## src/rtl/bus_arbiter.sv

```systemverilog
// bus_arbiter: owns the external memory bus, running 4-T-state cycles for the CPU port and a built-in page-copy DMA.
module bus_arbiter #(
  parameter int          DMA_LEN = 160,
  parameter logic [15:0] DMA_DST = 16'hFE00
) (
  input  logic        clk,
  input  logic        rst,
  input  logic        cpu_req,
  input  logic        cpu_we,
  input  logic [15:0] cpu_addr,
  input  logic [7:0]  cpu_wdata,
  output logic        cpu_gnt,
  output logic        cpu_done,
  output logic [7:0]  cpu_rdata,
  input  logic        dma_start,
  input  logic [7:0]  dma_src_hi,
  output logic        dma_busy,
  output logic [15:0] mem_addr,
  output logic [7:0]  mem_wdata,
  input  logic [7:0]  mem_rdata,
  output logic        mem_cs,
  output logic        mem_oe,
  output logic        mem_we,
  output logic        mem_data_oe
);
  typedef enum logic [2:0] {IDLE, T0, T1, T2, T3} state_t;
  state_t      state, state_nx;
  logic        cur_dma, cur_we, dphase, arb, last, dma_go;
  logic [7:0]  src_hi;
  logic [8:0]  idx;
  assign arb     = (state == IDLE) || (state == T3);
  // idx advances when a write is launched, so the final write's T3 sees idx == DMA_LEN
  assign last    = (state == T3) && cur_dma && cur_we && (idx == 9'(DMA_LEN));
  assign dma_go  = arb && dma_busy && !last && !rst;
  assign cpu_gnt = cpu_req && arb && !dma_busy && !rst;
  assign mem_cs      = state != IDLE;
  assign mem_oe      = !cur_we && (state == T1 || state == T2 || state == T3);
  assign mem_we      = cur_we && (state == T1 || state == T2);
  assign mem_data_oe = cur_we && mem_cs;
  always_ff @(posedge clk)
    state <= rst ? IDLE : state_nx;
  always_comb begin
    state_nx = IDLE;
    state_nx = (arb && (dma_go || cpu_gnt)) ? T0 :
               (state == T0) ? T1 :
               (state == T1) ? T2 :
               (state == T2) ? T3 : IDLE;
  end
  always_ff @(posedge clk) begin
    if (rst) begin
      cur_dma   <= 1'b0;
      cur_we    <= 1'b0;
      dphase    <= 1'b0;
      src_hi    <= '0;
      idx       <= '0;
      mem_addr  <= '0;
      mem_wdata <= '0;
      cpu_done  <= 1'b0;
      cpu_rdata <= '0;
      dma_busy  <= 1'b0;
    end else begin
      cpu_done <= (state == T3) && !cur_dma;
      if ((state == T3) && !cur_dma && !cur_we) cpu_rdata <= mem_rdata;
      if (dma_start && !dma_busy) begin
        src_hi   <= dma_src_hi;
        idx      <= '0;
        dphase   <= 1'b0;
        dma_busy <= 1'b1;
      end
      if (last) dma_busy <= 1'b0;
      if (dma_go) begin
        cur_dma  <= 1'b1;
        cur_we   <= dphase;
        dphase   <= !dphase;
        mem_addr <= dphase ? DMA_DST + 16'(idx) : {src_hi, idx[7:0]};
        if (dphase) begin
          mem_wdata <= mem_rdata;
          idx       <= idx + 9'd1;
        end
      end else if (cpu_gnt) begin
        cur_dma   <= 1'b0;
        cur_we    <= cpu_we;
        mem_addr  <= cpu_addr;
        mem_wdata <= cpu_wdata;
      end
    end
  end
endmodule

```

## config.mk

```make
export PLATFORM = ihp-sg13g2
export DESIGN_NAME = bus_arbiter
export DESIGN_NICKNAME = d
export VERILOG_FILES = /design/src/rtl/bus_arbiter.sv
export SDC_FILE = /design/constraint.sdc
export NUM_CORES = 1
export LEC_CHECK = 0
export ABC_CLOCK_PERIOD_IN_PS = 1750
export BUFFER_PORTS_ARGS = -buffer_cell sg13g2_buf_2
export CAP_MARGIN = 20
export CORE_ASPECT_RATIO = 0.6
export CORE_MARGIN = 35
export CORE_UTILIZATION = 50
export CTS_CLUSTER_SIZE = 7
export DETAILED_ROUTE_END_ITERATION = 8
export GPL_ROUTABILITY_DRIVEN = 0
export HOLD_SLACK_MARGIN = 0.12
export PLACE_DENSITY_LB_ADDON = 0.2
export RECOVER_POWER = 25
export SLEW_MARGIN = 40
export SYNTH_ARGS = -nofsm -noshare
export SYNTH_HDL_FRONTEND = slang
export SYNTH_SLANG_ARGS = --single-unit
```

## constraint.sdc

```tcl
create_clock -name clk -period 1.75 [get_ports clk]
set_clock_uncertainty 0.1 [all_clocks]
set_input_delay 0.175 -clock clk [delete_from_list [all_inputs] [get_ports clk]]
set_output_delay 0.175 -clock clk [all_outputs]
set_load 0.03 [all_outputs]
```

==> flow_summary.json, run 1 <==
{
  "initial_core_util": 0.527,
  "final_cells": 516,
  "hold_class": "input pin to register",
  "crit_path_start_kind": "input pin",
  "fillers": 437,
  "yosysWarnings": 1,
  "grt_setup_unrepaired": "no",
  "end_kind": "output pin",
  "synth_area_leaders": "dfrbpq_1, mux2_1, nand2_1",
  "cts-root-buf": "buf_4",
  "grt_max_degree": 17,
  "fp-row-count": 20,
  "first_global_vias": 2839,
  "grt_pass1_wl_um": 20200,
  "yosysSeqAreaShare": 0.531,
  "crit_type": "input pin to output pin",
  "synthToLayoutAreaGrowth_pct": 41.9,
  "hold_viol": 0,
  "first_iter_violations": 209,
  "status": "finished, violations left",
  "p_per_area_nw_per_um2": 510,
  "ff_latch_area_um2": 2790,
  "ir_drop_v": 0.00850,
  "syn_area_um2": 5260,
  "fin_setup_tns_ns": 0,
  "leakagePower_nw": 213,
  "port_buffers": 83,
  "clk_pin_slew_ns": 0.03,
  "seqPwrFrac": 0.536,
  "pwr-share-comb": 0.179,
  "ys_ff_latch": 57,
  "cap_violations": 0,
  "final.min_clock_period_ns": 1.61,
  "numCtsBuffers": 17,
  "dieArea_um2": 30200,
  "synth.top_cell.area_share": 0.531,
  "cts_sinks": 57,
  "grt-ovfl-total": 0,
  "drc": 0,
  "diodes": 0,
  "htree_levels": 4,
  "wl_per_cell_um": 26.5,
  "dp.cells": 448,
  "clk_latency_ns": 0.33,
  "post-route-period-util": 0.922,
  "via_per_inst": 5.38,
  "p_int_mw": 2.94,
  "required_ns": 1.47,
  "fmaxAchievable_mhz": 620,
  "hold_path_depth": 6,
  "arrival_ns": 1.34,
  "use_metal3": 0.0950,
  "groute.usage.overall": 0.0606,
  "synth_cells": 304,
  "dp_hpwl_um": 10500,
  "totalWireLength_um": 13700,
  "metal4_usage": 0.00132,
  "violations": "max-fanout violations",
  "drv_fanout": 1,
  "ys_types": 37,
  "multi_input_area_um2": 2120,
  "core_um2": 9980,
  "drive_gt1_frac": 0.180,
  "synth.avg_cell_area_um2": 17.3,
  "power.share.clock": 0.285,
  "first_pass_iters": 4,
  "num_tap_cells": 0,
  "antenna_found_initial": 0,
  "ff2ff_path_depth": 6,
  "netlist.top_cell.by_area": "dfrbpq_1",
  "switching_power_mw": 0.868,
  "die_y_um": 149,
  "grt_use_metal2": 0.153,
  "grt-busiest-layer": "Metal2",
  "ant_nets": 0,
  "cts_buffer_depth": 2,
  "final_nets": 556,
  "synth-main-ff-cell": "dfrbpq_1",
  "drv_slew": 0,
  "cp_max_fo": 8,
  "die_w_um": 202,
  "vias": 2776,
  "slew_headroom": 0.889,
  "tightest_slew_ns": 0.279,
  "setup_viol_count_final": 0,
  "cts_tree": "done",
  "swShare": 0.228,
  "ios": 84
}
## path summary, 6_finish.rpt
kind               startpoint  slack, ns      endpoint
setup / recovery          rst       0.14       cpu_gnt
hold / removal        cpu_req       0.17   mem_addr[0]
setup reg to reg       idx[0]       0.28  mem_addr[13]
hold reg to reg   mem_addr[6]       0.19   mem_addr[6]
## critical path, cell delays in order
cell and delay (ns):
dlygate4sd3_1 0.36, buf_1 0.12, nor3_2 0.23, nand2_2 0.13, inv_4 0.07, buf_1 0.12
buf_2 0.14
## cells in the mapped netlist (all sizes together), types with 2 or more instances
master  instances
inv            22
dfrbpq         57
nand3           8
nand4           3
nand2          32
mux2           14
nor2b           4
a21oi          21
nor3           18
nand3b          3
buf            17
and3           11
nor4            2
a21o            3
a221oi          8
o21ai          16
and2           22
nand2b          8
nor2           22
a22oi           7
xor2            2
## through the flow
step / setup slack (ns) / util / total power [mW] / cell area, um2 / hold WS (ns)
floorplan: 0.578 / - / 2.46 / 5660 / 0.177
global placement: 0.351 / 0.637 / 2.68 / 6360 / 0.183
detailed placement: 0.290 / 0.637 / 2.69 / 6360 / 0.188
CTS: 0.0327 / 0.751 / 3.84 / 7490 / 0.148
global route: 0.0604 / 0.747 / 3.94 / 7460 / 0.166
finish: 0.137 / 0.747 / 3.81 / 7460 / 0.170
## routing by layer
| layer | wire length [um] | vias to the layer above |
|---|---|---|
| Metal2 | 7140 | 1240 |
| Metal1 | - | 1442 |
| Metal4 | 493 | 2 |
| Metal5 | 10 | - |
| Metal3 | 6020 | 92 |
## placed cells by master (no fill, tap or decap), drive strengths merged, types with 3 or more instances in the layout
cell type	netlist	final
nand2	32	32
nor2b	4	4
o21ai	16	16
nor3	18	18
nand4	3	3
a22oi	7	7
and2	22	22
nand2b	8	8
nor2	22	22
nand3	8	8
mux2	14	14
dlygate4sd3	0	43
inv	22	29
a221oi	8	8
buf	17	123
nand3b	3	3
and3	11	11
tiehi	1	57
a21o	3	3
dfrbpq	57	57
a21oi	21	21
## state kept, by name (all words and copies together), names as in the netlist
register and flops:
mem_addr 16, dphase 1, state 3, dma_busy 1
mem_wdata 8, cpu_rdata 8, cur_dma 1, cur_we 1
idx 9, src_hi 8, cpu_done 1
## power by group through the flow
stage	Sequential, mW	Clock (mW)	Combinational [mW]
after global routing	2.05	1.15	0.740
final	2.04	1.09	0.683
after global placement	2.05	0	0.626
after detailed placement	2.06	0	0.633
after CTS	2.04	1.10	0.695
after floorplan	2.14	0	0.320
## kinds of logic (layout without fill, tap and decap cells)
group	after synthesis	count (layout)	synth area share
AO/OA/AOI/OAI	55	55	0.110
XOR/XNOR	2	2	0.00552
buffers and inverters	39	195	0.0652
flip-flops	57	57	0.531
multiplexers	14	14	0.0483
other	1	57	0.00138
AND/OR/NAND/NOR	136	136	0.239
## repair_timing
action	CTS	global route
setup buffers	0	1
hold buffers	43	0
hold endpoints to repair	47	0
resized for setup	0	0
endpoints found under the setup margin	0	1
## cell type report
class                           instances  share of cell area
Clock inverter                          7             0.00511
Timing Repair Buffer                  149               0.212
Clock buffer                           17              0.0525
Inverter                               22              0.0168
Multi-Input combinational cell        207               0.284
Tie cell                               57              0.0555
Sequential cell                        57               0.374
(Power assumes the default switching activity.)
==> run 2, diff against run 1 <==
--- a/config.mk
+++ b/config.mk
@@ -5,6 +5,7 @@
 export SDC_FILE = /design/constraint.sdc
 export NUM_CORES = 1
 export LEC_CHECK = 0
+export ABC_AREA = 1
 export ABC_CLOCK_PERIOD_IN_PS = 1750
 export BUFFER_PORTS_ARGS = -buffer_cell sg13g2_buf_2
 export CAP_MARGIN = 20
==> run 2 against run 1 <==
The flow still finishes with violations (max-fanout violations). Area after synthesis is 6.4% lower. Global-route usage grew 0.44 points. First-iteration DRC count grew 7.2%. Critical path depth increased by 1. Via count is 5.6% higher. Flip-flop and latch count unchanged. Register-to-register slack got worse by 0.17 ns. Power down 6.9%. Sequential power shrank 5%. Critical path type is now register to output pin. Critical endpoint unchanged. Largest power group unchanged. Highest routed layer unchanged.
==> flow_summary.json, run 2 <==
{
  "status": "finished, violations left",
  "violations": "max-fanout violations",
  "fmaxAchievable_mhz": 595,
  "vias": 2932,
  "cts-root-buf": "buf_4",
  "core_um2": 9170,
  "synth_cells": 315,
  "tightest_slew_ns": 0.304,
  "largest_reg_flops": 16,
  "post-route-period-util": 0.961,
  "first_pass_iters": 4,
  "required_ns": 1.47,
  "num_tap_cells": 0,
  "ant_nets": 0,
  "cp_max_fo": 8,
  "ios": 84,
  "crit_path_start_kind": "register",
  "fin_setup_tns_ns": 0,
  "grt_pass1_wl_um": 20700,
  "via_per_inst": 5.42,
  "wl_per_cell_um": 26.7,
  "grt-ovfl-total": 0,
  "synth_area_leaders": "dfrbpq_1, a21oi_1, o21ai_1",
  "dp_hpwl_um": 10600,
  "hold_viol": 0,
  "cts_tree": "done",
  "groute.usage.overall": 0.0650,
  "mostFrequentLayoutCells": "buf_2, dfrbpq_1, tiehi",
  "ir_drop_v": 0.0151,
  "synth-main-ff-cell": "dfrbpq_1",
  "arrival_ns": 1.41,
  "cap_violations": 0,
  "multi_input_area_um2": 1750,
  "die_w_um": 198,
  "crit_type": "register to output pin",
  "first_global_vias": 2959,
  "cts_buffer_depth": 2,
  "leakagePower_nw": 173,
  "pre_cts_slack_ns": 0.0628,
  "synth.top_cell.area_share": 0.568,
  "final_common_cell": "buf_2",
  "synth.avg_cell_area_um2": 15.6,
  "p_per_area_nw_per_um2": 479,
  "htree_levels": 4,
  "final.min_clock_period_ns": 1.68,
  "clk_latency_ns": 0.33,
  "drive_gt1_frac": 0.183,
  "yosysMostFrequentCell": "dfrbpq_1",
  "holdWs_ns": 0.199,
  "slew_headroom": 0.879,
  "yosysSeqAreaShare": 0.568,
  "final_core_util": 0.806,
  "netlist.top_cell.by_area": "dfrbpq_1",
  "diodes": 0,
  "synthToLayoutAreaGrowth_pct": 50.3,
  "regMostFlops": "mem_addr",
  "dieArea_um2": 29100,
  "numCtsBuffers": 17,
  "cts_sinks": 57,
  "setup_viol_count_final": 0,
  "drv_fanout": 1,
  "initial_core_util": 0.537,
  "crit_slowest_cell": "dfrbpq_1",
  "yosysWarnings": 1,
  "syn_area_um2": 4920,
  "crit_chain": "inv_1 -> nand2_1 -> nor2_2 -> nand3_1 -> inv_1 -> buf_4 -> buf_4 -> buf_2",
  "drv_slew": 0,
  "hold_class": "register to register",
  "end_kind": "output pin",
  "drc": 0,
  "port_buffers": 83,
  "cpPeakStageDelay_ns": 0.20,
  "synth_top_cells_by_count": "dfrbpq_1, a21oi_1, inv_1",
  "die_y_um": 147,
  "timing.final.ws_setup_ns": 0.0687,
  "ys_types": 25,
  "totalWireLength_um": 14400,
  "first_iter_violations": 224,
  "fillers": 350,
  "final_nets": 581,
  "grt_max_degree": 17,
  "ys_ff_latch": 57,
  "fp-row-count": 19,
  "reg_top3": "mem_addr x16, idx x9",
  "antenna_found_initial": 0,
  "ff_latch_area_um2": 2790,
  "clk_pin_slew_ns": 0.03
}
==> run 2: cell count changes after synthesis, moves of 6 or more <==
cell	before	now
a21oi_1	19	53
a221oi_1	8	2
and2_1	21	0
and3_1	10	0
inv_1	21	47
mux2_1	14	0
nor2_1	20	28
nor3_1	16	4
o21ai_1	16	40
==> run 2: area by class of cell <==
| cell class | instances | share of cell area |
|---|---|---|
| flip-flops and latches | 57 | 0.378 |
| repair buffers | 159 | 0.234 |
| multi-input cells | 194 | 0.236 |
| inverters | 50 | 0.0380 |
| tie cells | 57 | 0.0560 |
| clock inverters | 7 | 0.00515 |
| clock buffers | 17 | 0.0530 |
==> run 2: cell families after synthesis <==
logic type             count (synthesis)  share of synthesized area
buffers and inverters                 63                     0.0785
other                                  1                    0.00148
XOR/XNOR                               2                    0.00590
AND/OR/NAND/NOR                       89                      0.151
flip-flops                            57                      0.568
AO/OA/AOI/OAI                        103                      0.195
==> run 2: worst paths after layout <==
kind / from / to / slack [ns] / cells past startpoint
max reg2reg: idx[0] / mem_addr[5] / 0.11 / 11
min: mem_addr[13] / mem_addr[13] / 0.20 / 2
min reg2reg: mem_addr[13] / mem_addr[13] / 0.20 / 2
max: state[0] / cpu_gnt / 0.07 / 8
==> run 2: timing repair <==
action                                  in CTS  in global routing
gates resized for setup                      2                  9
hold endpoints to repair                    48                  0
hold buffers                                48                  0
setup buffers                                0                  3
pin swaps                                    0                  2
endpoints found under the setup margin       1                  3
==> run 2: metal layers <==
| metal | vias to the layer above | GRT usage | wire length, um |
|---|---|---|---|
| Metal1 | 1472 | - | - |
| Metal5 | - | 0 | 28 |
| Metal2 | 1340 | 0.154 | 7230 |
| Metal3 | 116 | 0.110 | 6550 |
| Metal4 | 4 | 0 | 638 |
==> run 2: worst max-delay path, delay by kind of cell (launching register included) <==
kind / cells / cell delay (ns)
simple gates: 3 / 0.32
flops: 1 / 0.20
buf+inv: 5 / 0.54
==> run 2: power breakdown <==
group	switching (mW)	internal [mW]	total, mW
Combinational	0.299	0.198	0.498
Clock	0.408	0.700	1.11
Sequential	0.0407	1.90	1.94
Total	0.748	2.80	3.54
==> run 2: through the flow <==
stage	area [um2]	std cells	total power, mW
global route	7390	541	3.65
global placement	6160	466	2.36
floorplan	5330	371	2.19
detailed placement	6160	466	2.37
finish	7390	541	3.54
CTS	7380	538	3.54
==> run 3, diff against run 2 <==
--- a/config.mk
+++ b/config.mk
@@ -9,7 +9,6 @@
 export ABC_CLOCK_PERIOD_IN_PS = 1750
 export BUFFER_PORTS_ARGS = -buffer_cell sg13g2_buf_2
 export CAP_MARGIN = 20
-export CORE_ASPECT_RATIO = 0.6
 export CORE_MARGIN = 35
 export CORE_UTILIZATION = 50
 export CTS_CLUSTER_SIZE = 7
==> run 3 against run 2 <==
The run still ends with max-fanout violations unresolved. Cell count down 1.8%. Register-to-register slack better by 0.03 ns. Flip-flop and latch count unchanged. Routed wire length down 11%. Global-route usage down 0.33 points. First-iteration DRC count down 38%. Die area down 1.6%. Clock power about the same. Maximum frequency up 3.5%. Combinational power down 8.2%. Clock-buffer cell count unchanged.
==> flow_summary.json, run 3 (synthesis gave the netlist of run 2 again) <==
{
  "core_um2": 9340,
  "ios": 84,
  "drv_slew": 0,
  "clk_latency_ns": 0.34,
  "hp-start": "dma_start",
  "hold_path_depth": 5,
  "final_cells": 531,
  "hold_viol": 0,
  "groute.usage.overall": 0.0617,
  "required_ns": 1.86,
  "grt_pass1_wl_um": 19200,
  "rrSetupSlack_ns": 0.14,
  "reg_top3": "mem_addr x16, idx x9",
  "final_nets": 571,
  "p_per_area_nw_per_um2": 482,
  "antenna_found_initial": 0,
  "r2r_end": "mem_addr[2]",
  "status": "finished, violations left",
  "cpPeakStageDelay_ns": 0.36,
  "swShare": 0.204,
  "cts_buffer_depth": 2,
  "vias": 2777,
  "slew_headroom": 0.909,
  "port_buffers": 83,
  "p_int_mw": 2.77,
  "hold_class": "input pin to register",
  "cap_violations": 0,
  "final_common_cell": "buf_2",
  "regMostFlops": "mem_addr",
  "drv_fanout": 1,
  "totalWireLength_um": 12900,
  "numCtsBuffers": 17,
  "fp-row-count": 25,
  "initial_core_util": 0.527,
  "first_iter_violations": 138,
  "seqPwrFrac": 0.556,
  "leakagePower_nw": 185,
  "synthToLayoutAreaGrowth_pct": 47.1,
  "num_tap_cells": 0,
  "largest_reg_flops": 16,
  "violations": "max-fanout violations",
  "cts_sinks": 57,
  "fmaxAchievable_mhz": 615,
  "crit_chain": "dlygate4sd3_1 -> buf_2 -> inv_1 -> nand2_1 -> nor2_1 -> nand2_1 -> inv_1 -> nand2_2 -> buf_1 -> buf_1 -> buf_2 -> nor2_1 -> a21oi_1 -> a21oi_1",
  "first_pass_iters": 4,
  "wl_per_cell_um": 24.3,
  "end_kind": "register",
  "cts-root-buf": "buf_4",
  "switching_power_mw": 0.711,
  "htree_levels": 4,
  "cp_num_buf_inv": 7,
  "fin_setup_tns_ns": 0,
  "clk_pin_slew_ns": 0.03,
  "crit_type": "input pin to register",
  "holdWs_ns": 0.160,
  "mostFrequentLayoutCells": "buf_2, dfrbpq_1, tiehi",
  "crit_family": "buffers and inverters",
  "ff2ff_path_depth": 12,
  "drive_gt1_frac": 0.175,
  "post-route-period-util": 0.929,
  "dp.cells": 462,
  "grt_setup_unrepaired": "no",
  "setup_viol_count_final": 0,
  "r2r-start": "state[1]",
  "grt-ovfl-total": 0,
  "final.min_clock_period_ns": 1.63,
  "ant_nets": 0,
  "dp_hpwl_um": 9790,
  "die_w_um": 169,
  "grt_max_degree": 17,
  "drc": 0,
  "diodes": 0,
  "cp_max_fo": 8,
  "cts_tree": "done",
  "crit_slowest_cell": "dlygate4sd3_1",
  "fillers": 400,
  "holdPathEnd": "src_hi[7]",
  "crit_path_start_kind": "input pin",
  "ir_drop_v": 0.00510,
  "tightest_slew_ns": 0.229,
  "pwr-share-comb": 0.131,
  "dieArea_um2": 28600,
  "arrival_ns": 1.74,
  "first_global_vias": 2882,
  "power.share.clock": 0.313,
  "via_per_inst": 5.23,
  "die_y_um": 169
}
run 3: changes by cell type in the layout (fill, tap and decap cells not counted), moves of 2 or more:
cell / delta
dlygate4sd3_1: -5
buf_4: -4
buf_1: -2
nor2_1: +2
nor2_2: -2
run 3: how the worst max path moves through the flow:
stage / cells after the start / slack [ns] / end / from
global placement: 13 / 0.22 / mem_wdata[3] / rst
global route: 13 / 0.009 / cur_we / rst
finish: 14 / 0.12 / mem_wdata[3] / rst
CTS: 12 / 0.12 / mem_addr[2] / state[1]
detailed placement: 12 / 0.15 / mem_addr[2] / state[1]
floorplan: 12 / 0.44 / cur_we / state[1]
run 3: metal layers:
metal	wire length [um]	track usage	vias to the layer above
Metal1	-	-	1453
Metal2	6300	0.143	1243
Metal3	6190	0.105	81
Metal4	416	0.00261	0
Metal5	0	0	-
run 3: repair_timing:
item                                    4_1_cts  5_1_grt
resized for setup                             0        1
endpoints found under the setup margin        0        7
hold endpoints to repair                     52        0
setup buffers                                 0        2
hold buffers                                 43        0
run 3: per-stage QoR:
stage,setup slack [ns],instance area [um2],utilization,power (mW)
3_5_place_dp,0.154,6130,0.656,2.35
2_1_floorplan,0.437,5330,-,2.19
3_3_place_gp,0.219,6130,0.656,2.35
5_1_grt,0.00853,7240,0.775,3.61
4_1_cts,0.119,7260,0.777,3.50
6_report,0.125,7240,0.775,3.49
run 3: worst reg2reg max path, stage delays in order (launching register included):
cell	delay [ns]
dfrbpq_1	0.21
nor2_2	0.14
nand2_2	0.09
nor2_2	0.08
nand2_2	0.07
nand2_2	0.05
inv_2	0.07
nor2_2	0.14
inv_4	0.07
nor2_2	0.11
inv_2	0.07
buf_1	0.16
o21ai_1	0.12
run 3: final cells by class:
cell class	instances	area (um2)	area share
Sequential cell	57	2790	0.386
Multi-Input combinational cell	194	1730	0.240
Timing Repair Buffer	149	1590	0.219
Tie cell	57	414	0.0572
Clock buffer	17	392	0.0541
Inverter	50	281	0.0389
Clock inverter	7	38.1	0.00526
run 3: power by group through the flow:
stage / Clock [mW] / Sequential, mW / Combinational, mW
2_1_floorplan: 0 / 2.01 / 0.176
4_1_cts: 1.11 / 1.94 / 0.461
5_1_grt: 1.17 / 1.94 / 0.500
3_5_place_dp: 0 / 1.95 / 0.400
6_report: 1.09 / 1.94 / 0.457
3_3_place_gp: 0 / 1.95 / 0.396
